### src/rtl/fwd_pkg.sv
// Shared types and helpers for the forwarding / load-use hazard unit.
package fwd_pkg;

  // Widest register address any instance may use; narrower addresses are zero-extended.
  localparam int unsigned FWD_AW_MAX = 8;

  localparam int unsigned SEL_BYPASS_NONE = 0;

  typedef struct packed {
    logic                  v;
    logic [FWD_AW_MAX-1:0] rd;
    logic                  wr;
    logic                  ld;
  } fwd_rec_t;

  function automatic int unsigned sel_w(input int unsigned depth);
    return (depth < 1) ? 1 : $clog2(depth + 1);
  endfunction

endpackage

### src/rtl/fwd_src_match.sv
// Priority match of one source register against the in-flight destination records.
// Emits the bypass select the instruction will need in EX and a load-too-young flag.
module fwd_src_match
  import fwd_pkg::*;
#(
  parameter int unsigned AW       = 5,
  parameter int unsigned DEPTH    = 2,
  parameter int unsigned LOAD_LAT = 2,
  parameter bit          ZERO_REG = 1'b1,
  parameter int unsigned SELW     = sel_w(DEPTH)
) (
  input  logic [AW-1:0]          rs,
  input  fwd_rec_t [DEPTH-1:0]   recs,
  output logic [SELW-1:0]        sel,
  output logic                   load_young
);

  logic [DEPTH-1:0] match;
  logic             rs_is_zero;

  assign rs_is_zero = ZERO_REG && (rs == '0);

  always_comb begin
    match = '0;
    for (int j = 0; j < int'(DEPTH); j++) begin
      match[j] = recs[j].v && recs[j].wr && (recs[j].rd == FWD_AW_MAX'(rs)) && !rs_is_zero;
    end
  end

  // Walk oldest to youngest so the youngest match is the one left standing.
  always_comb begin
    sel        = SELW'(SEL_BYPASS_NONE);
    load_young = 1'b0;
    for (int j = int'(DEPTH) - 1; j >= 0; j--) begin
      if (match[j]) begin
        sel        = SELW'(j + 1);
        load_young = recs[j].ld && ((j + 1) < int'(LOAD_LAT));
      end
    end
  end

endmodule

### src/rtl/fwd_hazard_unit.sv
// Shadow pipeline of in-flight destinations: registered bypass selects for the
// instruction entering EX, load-use stall detection and a saturating stall counter.
module fwd_hazard_unit
  import fwd_pkg::*;
#(
  parameter int unsigned AW       = 5,
  parameter int unsigned NUM_SRC  = 2,
  parameter int unsigned DEPTH    = 2,
  parameter int unsigned LOAD_LAT = 2,
  parameter bit          ZERO_REG = 1'b1,
  parameter int unsigned CNT_W    = 16
) (
  input  logic                              clk,
  input  logic                              rst_n,
  input  logic                              id_valid,
  input  logic [NUM_SRC*AW-1:0]             id_rs,
  input  logic [AW-1:0]                     id_rd,
  input  logic                              id_reg_write,
  input  logic                              id_mem_read,
  input  logic                              ex_ready,
  input  logic                              flush,
  output logic                              hazard_stall,
  output logic                              ex_valid,
  output logic [NUM_SRC*sel_w(DEPTH)-1:0]   ex_fwd_sel,
  output logic [CNT_W-1:0]                  stall_cnt
);

  localparam int unsigned SELW = sel_w(DEPTH);

  // The last post-EX stage retires into the regfile (write-before-read), so it is never matched
  // and needs no tracking: only EX and the first DEPTH-1 post-EX stages are kept.
  fwd_rec_t [DEPTH-1:0]      rec_q, rec_d;
  logic [NUM_SRC*SELW-1:0]   sel_q, sel_d, next_sel;
  logic [CNT_W-1:0]          cnt_q, cnt_d;
  logic [NUM_SRC-1:0]        load_young;

  for (genvar i = 0; i < int'(NUM_SRC); i++) begin : g_src
    fwd_src_match #(
      .AW       (AW),
      .DEPTH    (DEPTH),
      .LOAD_LAT (LOAD_LAT),
      .ZERO_REG (ZERO_REG),
      .SELW     (SELW)
    ) u_match (
      .rs         (id_rs[i*AW +: AW]),
      .recs       (rec_q),
      .sel        (next_sel[i*SELW +: SELW]),
      .load_young (load_young[i])
    );
  end

  assign hazard_stall = id_valid && !flush && (|load_young);
  assign ex_valid     = rec_q[0].v;
  assign ex_fwd_sel   = sel_q;
  assign stall_cnt    = cnt_q;

  always_comb begin
    rec_d = rec_q;
    sel_d = sel_q;
    cnt_d = cnt_q;
    if (ex_ready) begin
      for (int j = 1; j < int'(DEPTH); j++) begin
        rec_d[j] = rec_q[j-1];
      end
      rec_d[0] = '0;
      sel_d    = '0;
      // hazard_stall already folds in flush, so a single test covers both bubble cases.
      if (id_valid && !flush && !hazard_stall) begin
        rec_d[0].v  = 1'b1;
        rec_d[0].rd = FWD_AW_MAX'(id_rd);
        rec_d[0].wr = id_reg_write;
        rec_d[0].ld = id_mem_read;
        sel_d       = next_sel;
      end
      if (hazard_stall && (cnt_q != '1)) begin
        cnt_d = cnt_q + 1'b1;
      end
    end
  end

  always_ff @(posedge clk or negedge rst_n) begin
    if (!rst_n) begin
      rec_q <= '0;
      sel_q <= '0;
      cnt_q <= '0;
    end else begin
      rec_q <= rec_d;
      sel_q <= sel_d;
      cnt_q <= cnt_d;
    end
  end

endmodule

### config.mk
export PLATFORM = asap7
export DESIGN_NAME = fwd_hazard_unit
export DESIGN_NICKNAME = d
export VERILOG_FILES = /design/src/rtl/fwd_pkg.sv /design/src/rtl/fwd_src_match.sv /design/src/rtl/fwd_hazard_unit.sv
export SDC_FILE = /design/constraint.sdc
export NUM_CORES = 1
export LEC_CHECK = 0
export BUFFER_PORTS_ARGS = -buffer_cell BUFx4_ASAP7_75t_R
export CAP_MARGIN = 20
export CORE_MARGIN = 2.5
export CORE_UTILIZATION = 25
export CORNER = TC
export CTS_CLUSTER_DIAMETER = 25
export DETAILED_ROUTE_END_ITERATION = 6
export PLACE_DENSITY_LB_ADDON = 0.25
export SLEW_MARGIN = 15
export SYNTH_ARGS = -nofsm -noshare
export SYNTH_HDL_FRONTEND = slang
export SYNTH_SLANG_ARGS = --single-unit
### constraint.sdc
# times in ps, capacitances in fF
create_clock -name clk -period 280 [get_ports clk]
set_clock_uncertainty 10 [all_clocks]
set_input_delay 28 -clock clk [delete_from_list [all_inputs] [get_ports clk]]
set_output_delay 28 -clock clk [all_outputs]
set_load 3 [all_outputs]
Word level (Yosys, flattened, before mapping)

Cells that the tools add are included.

Bits in registers: 41
Input bits: 22
Output and inout bits: 22
Logic and storage cells: 45

Add/sub/neg operators: 1
Equal/unequal tests: 5
Mux-type cells: 8
Reduce and logical (&&, ||, !) cells: 22

Operators by type and width:

| operator              | number |
|---|---|
| $eq 8x5->1            | 4 |
| $add 16x1->16 const B | 1 |
| $ne 16x16->1 const B  | 1 |
| $logic_and 1x1->1     | 14 |
| $mux 11               | 1 |
| $logic_not 5->1       | 2 |
| $mux 2                | 4 |
| $logic_not 1->1       | 4 |
| $mux 4                | 1 |
| $mux 1                | 2 |
| $reduce_and 2->1      | 1 |
| $reduce_or 2->1       | 1 |

Depth between registers and ports, before layout

Gate-level depths: netlist (run 1).

Word-level depth: 9
Gate-level depth with buffers: 6
Mapped depth without buffers: 5

Cells and area by module

From an unflattened synthesis (run 1), not the netlist that was laid out.

Cell total of the unflattened synthesis: 206
Area, all modules: 30.662 µm²

By module, submodules not included:

| module                            | instances | cells an instance | area each (µm²) | sequential area each (µm²) |
|---|---|---|---|---|
| fwd_hazard_unit                   | 1         | 157               | 24.276          | 13.647 |
| fwd_src_match at g_src[1].u_match | 1         | 25                | 3.222           | 0.000 |
| fwd_src_match at g_src[0].u_match | 1         | 24                | 3.164           | 0.000 |

Worst setup path before layout (run 1)

Ideal clock, no wire load.

Path kind: register to register
Start point: register rec_q[4] in the netlist's numbering
End point: register cnt_q[14] (netlist: stall_cnt[14])
Arrival: 260.0 ps
Required time: 241.4 ps
Setup slack: -18.6 ps
Cell stages (with the launch flop): 7
Cell sequence: DFFASRHQNx1 -> XOR2x2 -> AND5x1 -> AO22x2 -> BUFx6f -> AND3x2 -> XNOR2x1

Word-level cells in the longest chain between the ends: 8

Ends and longest elaborated chain:

| element                        | RTL line              | text |
|---|---|---|
| from (decl)                    | fwd_hazard_unit.sv:32 | `fwd_rec_t [DEPTH-1:0] rec_q, rec_d;` |
| from (signal assigned)         | fwd_hazard_unit.sv:87 | `rec_q <= rec_d;` |
| $eq 8x5->1                     | fwd_src_match.sv:26   | `match[j] = recs[j].v && recs[j].wr && (recs[j].rd == FWD_AW_MAX'(rs)) && !rs_is_zero;` |
| $logic_and 1x1->1 (2 in a row) | fwd_src_match.sv:26   |  |
| $mux 1                         | fwd_src_match.sv:35   | `if (match[j]) begin` |
| $reduce_or 2->1 *              | fwd_hazard_unit.sv:52 | `assign hazard_stall = id_valid && !flush && (\|load_young);` |
| $logic_and 1x1->1 *            | fwd_hazard_unit.sv:52 |  |
| $logic_and 1x1->1 *            | fwd_hazard_unit.sv:75 | `if (hazard_stall && (cnt_q != '1)) begin` |
| $reduce_and 2->1 (no line) *   | n/a                   |  |
| to (signal assigned)           | fwd_hazard_unit.sv:89 | `cnt_q <= cnt_d;` |
| to (decl)                      | fwd_hazard_unit.sv:34 | `logic [CNT_W-1:0] cnt_q, cnt_d;` |

Mark *: on every way between the ends. The rest lies on a longest branch, timed or not.
A chain may end at the register's enable or synchronous reset.

Worst setup path in the final report (run 1)

Start point: register rec_q[6] in the netlist's numbering
End point: output port hazard_stall

Word-level cells in the longest chain between the ends: 6

Ends and longest elaborated chain:

| element                        | RTL line              | text |
|---|---|---|
| $eq 8x5->1                     | fwd_src_match.sv:26   |  |
| $logic_and 1x1->1 (2 in a row) | fwd_src_match.sv:26   |  |
| $mux 1                         | fwd_src_match.sv:35   |  |
| $reduce_or 2->1 *              | fwd_hazard_unit.sv:52 |  |
| $logic_and 1x1->1 *            | fwd_hazard_unit.sv:52 |  |
| to (decl)                      | fwd_hazard_unit.sv:22 | `output logic hazard_stall,` |

Marks and branches as above.

==> results of run 1 <==
timing repair:
action                     CTS  global route
pin swaps                    9             1
setup buffers                3             1
hold buffers                11             1
gates resized for setup      6             0
hold endpoints to repair    46             2
setup endpoints to repair   23            27
layer usage:
layer | track usage [%] | part of all wire, %
M3 | 6.321 | 44
M5 | 0.8287 | 3.9
M2 | 7.829 | 41
M6 | 0 | 0
M4 | 2.177 | 11
M7 | 0 | 0
logic make-up (layout without fill, tap and decap cells):
logic type	after synthesis	count (layout)	synth area share [%]
buffers and inverters	42	132	7.344
other	1	35	0.1459
DFF	35	35	44.26
and+or+nand+nor	61	61	20.04
xor gates and xnor gates	35	35	19.55
AOI/OAI and AO/OA	22	22	8.658
layout by cell type, fill, tap and decap left out, drive strengths merged:
cell and count:
OR2 1, OR3 2, OR4 5, NAND2 10, OAI21 1, NOR2 5, DFFASRHQN 35, AO32 9
AND4 12, AND2 2, XOR2 20, OAI22 2, TIEHI 35, INV 38, XNOR2 15, AO22 2
BUF 94, OR5 4, AND3 15, OA21 8, AND5 5
cell type report:
class                           count  share of cell area (%)
Timing Repair Buffer               89                   20.05
Tie cell                           35                   3.581
Tap cell                           78                   5.321
Multi-Input combinational cell    118                   34.65
Clock inverter                      3                  0.5457
Sequential cell                    35                   31.04
Clock buffer                        5                   1.194
Inverter                           35                   3.615
per-stage QoR:
stage                     TNS [ps]  total power, uW  worst slack [ps]
final                       -385.3            273.2            -35.02
after global routing        -631.3            283.6            -46.33
after CTS                   -536.5            275.5            -37.97
after detailed placement    -264.1            180.8            -23.20
after global placement      -206.1            180.6            -19.30
after floorplan             -107.7            159.3            -13.21
sequential cells by signal, summed over array words and instances, names as in the netlist:
| signal | cells |
|---|---|
| ex_fwd_sel | 4 |
| rec_q | 14 |
| ex_valid | 1 |
| stall_cnt | 16 |
power groups by stage:
stage	Combinational, uW	Clock, uW	Sequential, uW
after floorplan	34.7	0	125
after global placement	55.3	0	125
after detailed placement	55.4	0	125
after CTS	58.1	95.6	122
after global routing	61.1	100	122
final	57.9	93.5	122
how the worst max path moves through the flow:
stage / start / endpoint
after detailed placement: rec_q[6] / stall_cnt[10]
final: rec_q[6] / hazard_stall
after global routing: rec_q[6] / hazard_stall
after global placement: rec_q[6] / stall_cnt[10]
after floorplan: rec_q[6] / stall_cnt[14]
after CTS: rec_q[6] / hazard_stall
critical path, cell delays in order, from the launching register on:
cell	delay, ps
DFFASRHQNx1_ASAP7_75t_R	73
XOR2x2_ASAP7_75t_R	41
AND5x2_ASAP7_75t_R	39
AO22x2_ASAP7_75t_R	28
NAND2x2_ASAP7_75t_R	13
INVx2_ASAP7_75t_R	9
BUFx6f_ASAP7_75t_R	17
==> impl_metrics.prom, run 1 <==
# TYPE chip_impl_metric gauge
chip_impl_info{name="run_status",value="complete, but fails checks"} 1
chip_impl_info{name="failed_checks",value="setup timing"} 1
chip_impl_metric{name="grt_remaining_overflow",unit=""} 0
chip_impl_metric{name="hold_worst_slack",unit="ps"} 6.576
chip_impl_metric{name="cts-htree-levels",unit=""} 2
chip_impl_metric{name="p_comb_share",unit="%"} 21.2
chip_impl_metric{name="pwr-share-clk",unit="%"} 34.2
chip_impl_metric{name="place.detailed.hpwl",unit="um"} 567.6
chip_impl_metric{name="finalCoreUtilization",unit="%"} 37.22
chip_impl_metric{name="synth_top_area_share",unit="%"} 44.26
chip_impl_metric{name="globalRouteTotalUtil",unit="%"} 3.495
chip_impl_info{name="min-delay-start",value="id_rd[1]"} 1
chip_impl_info{name="worstSetupPathType",value="flop to output port"} 1
chip_impl_metric{name="wl_m3",unit="um"} 316
chip_impl_metric{name="tightestPinTransition",unit="ps"} 159.8
chip_impl_metric{name="yosys_warnings",unit=""} 1
chip_impl_metric{name="finalCritPeriodShare",unit="%"} 112.5
chip_impl_metric{name="place_area",unit="um2"} 40.84
chip_impl_metric{name="clkSinkCount",unit=""} 35
chip_impl_info{name="worstReg2RegStart",value="rec_q[6]"} 1
chip_impl_metric{name="nFillCells",unit=""} 598
chip_impl_metric{name="io_pins",unit=""} 44
chip_impl_metric{name="core.rowCount",unit=""} 39
chip_impl_metric{name="place.port_buffers",unit=""} 43
chip_impl_info{name="holdCritPathClass",value="input pin to flop"} 1
chip_impl_info{name="hold_end",value="rec_q[3]"} 1
chip_impl_metric{name="crit_required",unit="ps"} 242
chip_impl_metric{name="dp.cells",unit=""} 376
chip_impl_metric{name="final-seq-area",unit="um2"} 13.27
chip_impl_metric{name="fin_ws",unit="ps"} -35.02
chip_impl_info{name="cts-root-buf",value="BUFx4_ASAP7_75t_R"} 1
chip_impl_metric{name="post_drt_wl_per_cell",unit="um"} 1.802
chip_impl_metric{name="synthesis.area",unit="um2"} 29.98
chip_impl_metric{name="floorplan.core_area",unit="um2"} 114.9
chip_impl_metric{name="ys_async_sr_fraction",unit="%"} 100.0
chip_impl_info{name="synth_top_cell_by_area",value="DFFASRHQNx1_ASAP7_75t_R"} 1
chip_impl_info{name="tritoncts",value="done"} 1
chip_impl_metric{name="swShare",unit="%"} 31.47
chip_impl_info{name="reg_to_reg_end",value="stall_cnt[8]"} 1
chip_impl_metric{name="post-route-min-period",unit="ps"} 315.0
chip_impl_metric{name="clk_transition_reported_paths",unit="ps"} 24
chip_impl_metric{name="start_util",unit="%"} 26.10
chip_impl_metric{name="residual_drc_count",unit=""} 0
chip_impl_metric{name="post_synthesis_sequential_area_ratio",unit="%"} 44.26
chip_impl_metric{name="timing.critical_path.arrival",unit="ps"} 277
chip_impl_metric{name="final_hold_viol_count",unit=""} 0
chip_impl_info{name="netlist_top_cells_area",value="DFFASRHQNx1_ASAP7_75t_R 44%, XOR2x2_ASAP7_75t_R 9.1%, XNOR2x1_ASAP7_75t_R 8.2%"} 1
chip_impl_metric{name="setup_violations_final",unit=""} 22
chip_impl_metric{name="antennaDiodeCount",unit=""} 0
chip_impl_metric{name="die_x",unit="um"} 15.95
chip_impl_metric{name="yosys_register_bits",unit=""} 35
chip_impl_info{name="critPathCaptureType",value="output port"} 1
chip_impl_metric{name="power.switching",unit="uW"} 85.95
chip_impl_metric{name="layout-drive-gt1-share",unit="%"} 44.06
chip_impl_metric{name="drtIter0Drc",unit=""} 33
chip_impl_metric{name="worst_slew_margin_rel",unit="%"} 50.05
chip_impl_info{name="grt_setup_unrepaired",value="true"} 1
chip_impl_metric{name="cts_buffers",unit=""} 5
chip_impl_metric{name="place_congestion",unit=""} 0.5099
chip_impl_info{name="critPathLaunchType",value="flop"} 1
chip_impl_metric{name="drt-vias-per-instance",unit=""} 5.555
chip_impl_metric{name="layoutNonFillerInstCount",unit=""} 398
chip_impl_metric{name="critical_path.max_fanout",unit=""} 3
chip_impl_metric{name="hold_path_depth",unit=""} 3
chip_impl_info{name="ys_dominant_reg_cell",value="DFFASRHQNx1_ASAP7_75t_R"} 1
chip_impl_metric{name="drtAntennaViolNets",unit=""} 0
chip_impl_metric{name="leakage_dissipation",unit="uW"} 0.03866
chip_impl_metric{name="grt_max_degree",unit=""} 36
chip_impl_metric{name="detail_route.wirelength.m2",unit="um"} 295
chip_impl_metric{name="via_count",unit=""} 2211
chip_impl_metric{name="grt_pass1_vias",unit=""} 2123
chip_impl_metric{name="syn-instance-count",unit=""} 196
chip_impl_info{name="synth_top_cells_by_count",value="35 x DFFASRHQNx1_ASAP7_75t_R, 35 x INVx1_ASAP7_75t_R, 17 x XOR2x2_ASAP7_75t_R"} 1
chip_impl_metric{name="dieHeight",unit="um"} 15.95
chip_impl_metric{name="fin_area",unit="um2"} 42.75
chip_impl_metric{name="max_cap_violations",unit=""} 0
chip_impl_metric{name="seqPwrFrac",unit="%"} 44.6
chip_impl_metric{name="area_of_the_die",unit="um2"} 254.4
chip_impl_metric{name="detailroute.wirelength.m4",unit="um"} 76
chip_impl_metric{name="firstDrtPassIters",unit=""} 3
chip_impl_metric{name="r2r_slack",unit="ps"} -33
chip_impl_metric{name="peakVddDrop",unit="mV"} 2.437
chip_impl_metric{name="internal-power",unit="uW"} 187.2
chip_impl_metric{name="num-nets-final",unit=""} 341
chip_impl_metric{name="grt_pass1_wl",unit="um"} 1120
chip_impl_metric{name="multi_input_combinational_cell_area",unit="um2"} 14.81
chip_impl_metric{name="area.growth.synth_to_final",unit="%"} 42.61
chip_impl_metric{name="total_power_divided_by_cell_area",unit="nW/um2"} 6390
chip_impl_metric{name="clk-insertion-delay-late",unit="ps"} 57
chip_impl_metric{name="slew_viol_final",unit=""} 0
chip_impl_metric{name="reg2reg_depth",unit=""} 7
chip_impl_metric{name="yosysUniqueCellTypes",unit=""} 29
chip_impl_metric{name="post_synth.cell_area_avg",unit="um2"} 0.1529
chip_impl_metric{name="totalWireLength",unit="um"} 717
chip_impl_metric{name="achievable-frequency",unit="MHz"} 3174
chip_impl_metric{name="clockBufferDepth",unit=""} 2
Power figures use the tool's default switching activity.
==> run 2, diff against run 1 <==
--- a/config.mk
+++ b/config.mk
@@ -10,3 +10,3 @@
 export CORE_MARGIN = 2.5
-export CORE_UTILIZATION = 25
+export CORE_UTILIZATION = 42
 export CORNER = TC
==> constraint.sdc (replaced) <==
# times in ps, capacitances in fF
create_clock -name clk -period 280 [get_ports clk]
set_clock_uncertainty 10 [all_clocks]
set_input_delay 14 -clock clk [delete_from_list [all_inputs] [get_ports clk]]
set_output_delay 14 -clock clk [all_outputs]
set_load 3 [all_outputs]
==> impl_metrics.prom, run 2 (synthesis results as in run 1) <==
# TYPE chip_impl_metric gauge
chip_impl_metric{name="clkSinkCount",unit=""} 35
chip_impl_metric{name="critical_path.max_fanout",unit=""} 15
chip_impl_metric{name="wl_m3",unit="um"} 352
chip_impl_info{name="leading_cell_type_in_the_layout_fill_and_taps_excluded",value="BUFx4_ASAP7_75t_R"} 1
chip_impl_metric{name="largest_register_ff_count",unit=""} 16
chip_impl_metric{name="start_util",unit="%"} 44.21
chip_impl_metric{name="grt_pass1_vias",unit=""} 2132
chip_impl_metric{name="peakVddDrop",unit="mV"} 1.964
chip_impl_metric{name="buffer_and_inverter_count_on_the_worst_path",unit=""} 1
chip_impl_metric{name="total_power_divided_by_cell_area",unit="nW/um2"} 6413
chip_impl_metric{name="post_drt_wl_per_cell",unit="um"} 1.811
chip_impl_metric{name="grt_max_degree",unit=""} 36
chip_impl_metric{name="drt-vias-per-instance",unit=""} 5.875
chip_impl_metric{name="firstDrtPassIters",unit=""} 3
chip_impl_metric{name="layout-drive-gt1-share",unit="%"} 46.53
chip_impl_metric{name="place.detailed.hpwl",unit="um"} 546.9
chip_impl_metric{name="dieHeight",unit="um"} 13.45
chip_impl_metric{name="clk-insertion-delay-late",unit="ps"} 54
chip_impl_info{name="layout_common_cells",value="42 x BUFx4_ASAP7_75t_R, 35 x DFFASRHQNx1_ASAP7_75t_R, 35 x TIEHIx1_ASAP7_75t_R"} 1
chip_impl_metric{name="core.rowCount",unit=""} 30
chip_impl_info{name="critPathLaunchType",value="flop"} 1
chip_impl_info{name="worstReg2RegStart",value="rec_q[6]"} 1
chip_impl_metric{name="dp.cells",unit=""} 357
chip_impl_metric{name="grt_pass1_wl",unit="um"} 1108
chip_impl_metric{name="timing.critical_path.arrival",unit="ps"} 331
chip_impl_metric{name="die_x",unit="um"} 13.45
chip_impl_metric{name="achievable-frequency",unit="MHz"} 3280
chip_impl_metric{name="setup_violations_final",unit=""} 27
chip_impl_metric{name="finalCritPeriodShare",unit="%"} 108.9
chip_impl_metric{name="num-nets-final",unit=""} 352
chip_impl_metric{name="cts_buffers",unit=""} 5
chip_impl_info{name="critPathCaptureType",value="flop"} 1
chip_impl_info{name="reg_to_reg_end",value="stall_cnt[5]"} 1
chip_impl_info{name="failed_checks",value="setup timing"} 1
chip_impl_metric{name="drtAntennaViolNets",unit=""} 0
chip_impl_metric{name="reg2reg_depth",unit=""} 6
chip_impl_info{name="hold_end",value="ex_fwd_sel[0]"} 1
chip_impl_metric{name="worst_slew_margin_rel",unit="%"} 52.50
chip_impl_metric{name="clockBufferDepth",unit=""} 2
chip_impl_metric{name="globalRouteTotalUtil",unit="%"} 4.829
chip_impl_metric{name="totalWireLength",unit="um"} 708
chip_impl_metric{name="detailroute.wirelength.m4",unit="um"} 70
chip_impl_metric{name="crit_required",unit="ps"} 306
chip_impl_info{name="worstSetupPathType",value="flop to flop"} 1
chip_impl_metric{name="residual_drc_count",unit=""} 0
chip_impl_info{name="critPathSlowestCell",value="DFFASRHQNx1_ASAP7_75t_R"} 1
chip_impl_metric{name="detail_route.wirelength.m2",unit="um"} 244
chip_impl_info{name="crit_chain",value="XOR2x2, AND5x2, AO22x2, BUFx6f, AND4x2, XNOR2x1"} 1
chip_impl_metric{name="totalNegativeSetupSlack",unit="ps"} -379.5
chip_impl_metric{name="final-seq-area",unit="um2"} 13.27
chip_impl_metric{name="floorplan.core_area",unit="um2"} 67.80
chip_impl_metric{name="layoutNonFillerInstCount",unit=""} 391
chip_impl_info{name="min-delay-start",value="flush"} 1
chip_impl_metric{name="antennaDiodeCount",unit=""} 0
chip_impl_metric{name="tightestPinTransition",unit="ps"} 152.0
chip_impl_metric{name="place.port_buffers",unit=""} 43
chip_impl_metric{name="drtIter0Drc",unit=""} 29
chip_impl_metric{name="hold_worst_slack",unit="ps"} 3.226
chip_impl_metric{name="fin_ws",unit="ps"} -24.89
chip_impl_metric{name="place_congestion",unit=""} 0.5298
chip_impl_info{name="run_status",value="complete, but fails checks"} 1
chip_impl_metric{name="clk_transition_reported_paths",unit="ps"} 33
chip_impl_metric{name="max_cap_violations",unit=""} 0
chip_impl_metric{name="io_pins",unit=""} 44
chip_impl_metric{name="hold_path_depth",unit=""} 4
chip_impl_metric{name="final_hold_viol_count",unit=""} 0
chip_impl_info{name="cts-root-buf",value="BUFx2_ASAP7_75t_R"} 1
chip_impl_info{name="grt_setup_unrepaired",value="true"} 1
chip_impl_info{name="critPathTopFamily",value="simple AND/OR/NAND/NOR gates"} 1
chip_impl_metric{name="cts-htree-levels",unit=""} 2
chip_impl_metric{name="leakage_dissipation",unit="uW"} 0.03977
chip_impl_metric{name="area.growth.synth_to_final",unit="%"} 44.21
chip_impl_metric{name="multi_input_combinational_cell_area",unit="um2"} 15.05
chip_impl_metric{name="critical-path-max-stage-delay",unit="ps"} 76
chip_impl_info{name="tritoncts",value="done"} 1
chip_impl_metric{name="nFillCells",unit=""} 360
chip_impl_metric{name="post-route-min-period",unit="ps"} 304.9
chip_impl_metric{name="grt_remaining_overflow",unit=""} 0
chip_impl_metric{name="r2r_slack",unit="ps"} -25
chip_impl_info{name="holdCritPathClass",value="input pin to flop"} 1
chip_impl_metric{name="slew_viol_final",unit=""} 0
chip_impl_metric{name="via_count",unit=""} 2297
chip_impl_metric{name="area_of_the_die",unit="um2"} 180.8
[run 2: through the flow]
stage / power [uW] / area [um2] / util [%] / setup slack, ps
CTS: 276.4 / 42.66 / 62.92 / -22.97
floorplan: 159.3 / 31.87 / - / -13.21
global placement: 179.7 / 40.05 / 59.08 / -15.85
detailed placement: 180.3 / 40.05 / 59.08 / -21.16
finish: 277.2 / 43.23 / 63.76 / -24.89
global route: 285.0 / 43.23 / 63.76 / -32.11
[run 2: layout make-up]
type                            count  share of cell area, %
Multi-Input combinational cell    118                  34.81
Sequential cell                    35                  30.69
Timing Repair Buffer              100                  21.52
Tap cell                           60                  4.047
Inverter                           35                  3.575
Tie cell                           35                  3.541
Clock buffer                        8                  1.821
[run 2: worst min-delay path, cell delays in order]
cell	delay [ps]
BUFx2_ASAP7_75t_R	13
BUFx4_ASAP7_75t_R	23
OR4x1_ASAP7_75t_R	24
OAI22x1_ASAP7_75t_R	11
[run 2: how the worst max path moves through the flow]
stage | depth (start not counted) | end | slack [ps] | from
after global routing | 6 | hazard_stall | -32 | rec_q[6]
after floorplan | 6 | stall_cnt[14] | -13 | rec_q[6]
after global placement | 5 | stall_cnt[6] | -16 | rec_q[6]
after CTS | 6 | hazard_stall | -23 | rec_q[6]
final | 6 | stall_cnt[5] | -25 | rec_q[6]
after detailed placement | 5 | stall_cnt[2] | -21 | rec_q[4]
[run 2: repair_timing]
action	CTS	global route
endpoints found under the hold margin	46	1
endpoints found under the setup margin	27	25
setup buffers	2	1
pin swaps	5	6
resized for setup	5	6
cloned	0	1
hold buffers	21	1
[run 2: layer usage]
layer	vias up	part of all wire, %	GRT usage, %
M1	870	-	-
M2	1249	34	9.729
M3	139	50	9.674
M4	39	9.9	2.022
M5	0	5.6	2.105
M6	0	0	0
M7	-	0	0
[run 2: where the power goes]
part           internal [uW]  total (uW)  leakage (uW)  switching, uW
Clock                   45.4        95.4      0.000887           50.0
Combinational           35.0        60.3        0.0326           25.3
Sequential               116         121       0.00631           5.13
Total                    197         277        0.0398           80.5
==> run 3, diff against run 2 <==
SKIP_CTS_REPAIR_TIMING = 1   (was default)
SYNTH_HIERARCHICAL = 1   (was default)
SYNTH_MINIMUM_KEEP_SIZE = 0   (was default)
==> impl_metrics.prom, run 3 <==
# TYPE chip_impl_metric gauge
chip_impl_info{name="run_status",value="complete, but fails checks"} 1
chip_impl_info{name="failed_checks",value="setup timing"} 1
chip_impl_metric{name="post_drt_wl_per_cell",unit="um"} 1.592
chip_impl_info{name="critPathLaunchType",value="flop"} 1
chip_impl_info{name="worstReg2RegStart",value="rec_q[2]"} 1
chip_impl_metric{name="slew_viol_final",unit=""} 0
chip_impl_metric{name="drt-vias-per-instance",unit=""} 5.456
chip_impl_metric{name="area_of_the_die",unit="um2"} 181.1
chip_impl_info{name="cts-root-buf",value="BUFx2_ASAP7_75t_R"} 1
chip_impl_metric{name="reg2reg_depth",unit=""} 10
chip_impl_metric{name="r2r_slack",unit="ps"} -108
chip_impl_metric{name="dieHeight",unit="um"} 13.46
chip_impl_metric{name="num-nets-final",unit=""} 373
chip_impl_metric{name="post-route-min-period",unit="ps"} 387.6
chip_impl_metric{name="worst_slew_margin_rel",unit="%"} 51.62
chip_impl_metric{name="core.rowCount",unit=""} 30
chip_impl_info{name="layout_common_cells",value="43 x BUFx3_ASAP7_75t_R, 42 x INVx1_ASAP7_75t_R, 42 x BUFx4_ASAP7_75t_R"} 1
chip_impl_metric{name="tightestPinTransition",unit="ps"} 154.8
chip_impl_metric{name="clk-insertion-delay-late",unit="ps"} 52
chip_impl_metric{name="syn-instance-count",unit=""} 202
chip_impl_metric{name="grt_remaining_overflow",unit=""} 0
chip_impl_metric{name="peakVddDrop",unit="mV"} 1.841
chip_impl_metric{name="start_util",unit="%"} 44.32
chip_impl_metric{name="fin_area",unit="um2"} 43.80
chip_impl_metric{name="die_x",unit="um"} 13.46
chip_impl_metric{name="critical_path.max_fanout",unit=""} 6
chip_impl_metric{name="place_congestion",unit=""} 0.5560
chip_impl_metric{name="post_synth.cell_area_avg",unit="um2"} 0.1488
chip_impl_metric{name="largest_register_ff_count",unit=""} 16
chip_impl_metric{name="grt_max_degree",unit=""} 36
chip_impl_metric{name="place.detailed.hpwl",unit="um"} 530.3
chip_impl_metric{name="total_power_divided_by_cell_area",unit="nW/um2"} 6174
chip_impl_metric{name="final_hold_viol_count",unit=""} 0
chip_impl_metric{name="grt_pass1_wl",unit="um"} 1016
chip_impl_metric{name="hold_path_depth",unit=""} 4
chip_impl_metric{name="residual_drc_count",unit=""} 0
chip_impl_metric{name="layoutNonFillerInstCount",unit=""} 412
chip_impl_info{name="critPathCaptureType",value="flop"} 1
chip_impl_metric{name="timing.critical_path.arrival",unit="ps"} 414
chip_impl_metric{name="firstDrtPassIters",unit=""} 2
chip_impl_metric{name="layout-drive-gt1-share",unit="%"} 46.88
chip_impl_metric{name="io_pins",unit=""} 44
chip_impl_info{name="leading_cell_type_in_the_layout_fill_and_taps_excluded",value="BUFx3_ASAP7_75t_R"} 1
chip_impl_info{name="min-delay-start",value="flush"} 1
chip_impl_metric{name="clkSinkCount",unit=""} 35
chip_impl_info{name="tritoncts",value="done"} 1
chip_impl_info{name="holdCritPathClass",value="input pin to flop"} 1
chip_impl_metric{name="cts_buffers",unit=""} 5
chip_impl_metric{name="synthesis.area",unit="um2"} 30.05
chip_impl_metric{name="dp.cells",unit=""} 384
chip_impl_metric{name="drtIter0Drc",unit=""} 31
chip_impl_metric{name="max_cap_violations",unit=""} 0
chip_impl_metric{name="clk_transition_reported_paths",unit="ps"} 33
chip_impl_metric{name="clockBufferDepth",unit=""} 2
chip_impl_metric{name="nFillCells",unit=""} 371
chip_impl_metric{name="area.growth.synth_to_final",unit="%"} 45.76
chip_impl_metric{name="drtAntennaViolNets",unit=""} 0
chip_impl_metric{name="antennaDiodeCount",unit=""} 0
chip_impl_metric{name="detail_route.wirelength.m2",unit="um"} 215
chip_impl_metric{name="floorplan.core_area",unit="um2"} 67.80
chip_impl_metric{name="place_area",unit="um2"} 41.33
chip_impl_metric{name="achievable-frequency",unit="MHz"} 2580
chip_impl_metric{name="grt_pass1_vias",unit=""} 2039
chip_impl_info{name="grt_setup_unrepaired",value="true"} 1
chip_impl_metric{name="totalWireLength",unit="um"} 656
chip_impl_info{name="crit_start",value="rec_q[2]"} 1
chip_impl_metric{name="detailroute.wirelength.m4",unit="um"} 58
chip_impl_metric{name="crit_required",unit="ps"} 307
chip_impl_metric{name="globalRouteTotalUtil",unit="%"} 4.469
chip_impl_metric{name="cts-htree-levels",unit=""} 2
chip_impl_info{name="worstSetupPathType",value="flop to flop"} 1
chip_impl_metric{name="setup_violations_final",unit=""} 29
chip_impl_metric{name="finalCritPeriodShare",unit="%"} 138.4
chip_impl_metric{name="leakage_dissipation",unit="uW"} 0.03842
chip_impl_metric{name="finalCoreUtilization",unit="%"} 64.60
chip_impl_metric{name="fin_ws",unit="ps"} -107.6
chip_impl_metric{name="via_count",unit=""} 2248
chip_impl_metric{name="yosys_warnings",unit=""} 34
chip_impl_metric{name="wl_m3",unit="um"} 332
chip_impl_metric{name="place.port_buffers",unit=""} 43
run 3: path summary, 6_finish.rpt:
check	end
setup / recovery	stall_cnt[2]
min in group asynchronous	rec_q[17]
hold / removal	stall_cnt[7]
max in group asynchronous	stall_cnt[5]
setup reg to reg	stall_cnt[2]
hold reg to reg	ex_fwd_sel[0]
run 3: through the flow:
stage                     setup TNS (ps)  power (uW)  setup WS (ps)  hold WS [ps]
after global routing               -2251       281.1         -119.7         1.579
final                              -1962       270.4         -107.6         3.982
after detailed placement           -1913       172.1         -115.6         24.27
after floorplan                    -1834       148.7         -117.3        -17.16
after CTS                          -2105       266.8         -123.4        -40.19
after global placement             -1815       171.6         -110.1         24.47
run 3: final cells by class:
class	count	area, um2	share of cell area (%)
tap	60	1.750	3.995
tie	47	2.056	4.694
inverter	47	2.158	4.927
clock inverter	1	0.07290	0.1664
timing repair buffer	104	9.652	22.04
clock buffer	7	0.7436	1.698
multi-input combinational	111	14.10	32.19
sequential	35	13.27	30.29
run 3: metal layers:
layer	share of wire (%)	up-vias	global-route usage, %
M1	-	886	-
M2	33	1200	8.762
M3	51	121	8.991
M4	8.8	41	1.692
M5	7.5	0	2.351
M6	0	0	0
M7	0	-	0
run 3: worst max-delay path, stage by stage (launching register included):
cell and delay [ps]:
DFFASRHQNx1_ASAP7_75t_R 68, INVx2_ASAP7_75t_R 16, XNOR2x2_ASAP7_75t_R 31, AND3x1_ASAP7_75t_R 26
AND5x2_ASAP7_75t_R 41, AND2x4_ASAP7_75t_R 21, NOR2x2_ASAP7_75t_R 11, OR4x2_ASAP7_75t_R 43
AO21x2_ASAP7_75t_R 37, OR3x1_ASAP7_75t_R 36, XNOR2x2_ASAP7_75t_R 30
run 3: where the power goes:
group	switching (uW)	internal, uW	leakage [uW]
Clock	50.0	46.4	0.000964
Sequential	2.08	106	0.00576
Combinational	29.7	36.6	0.0317
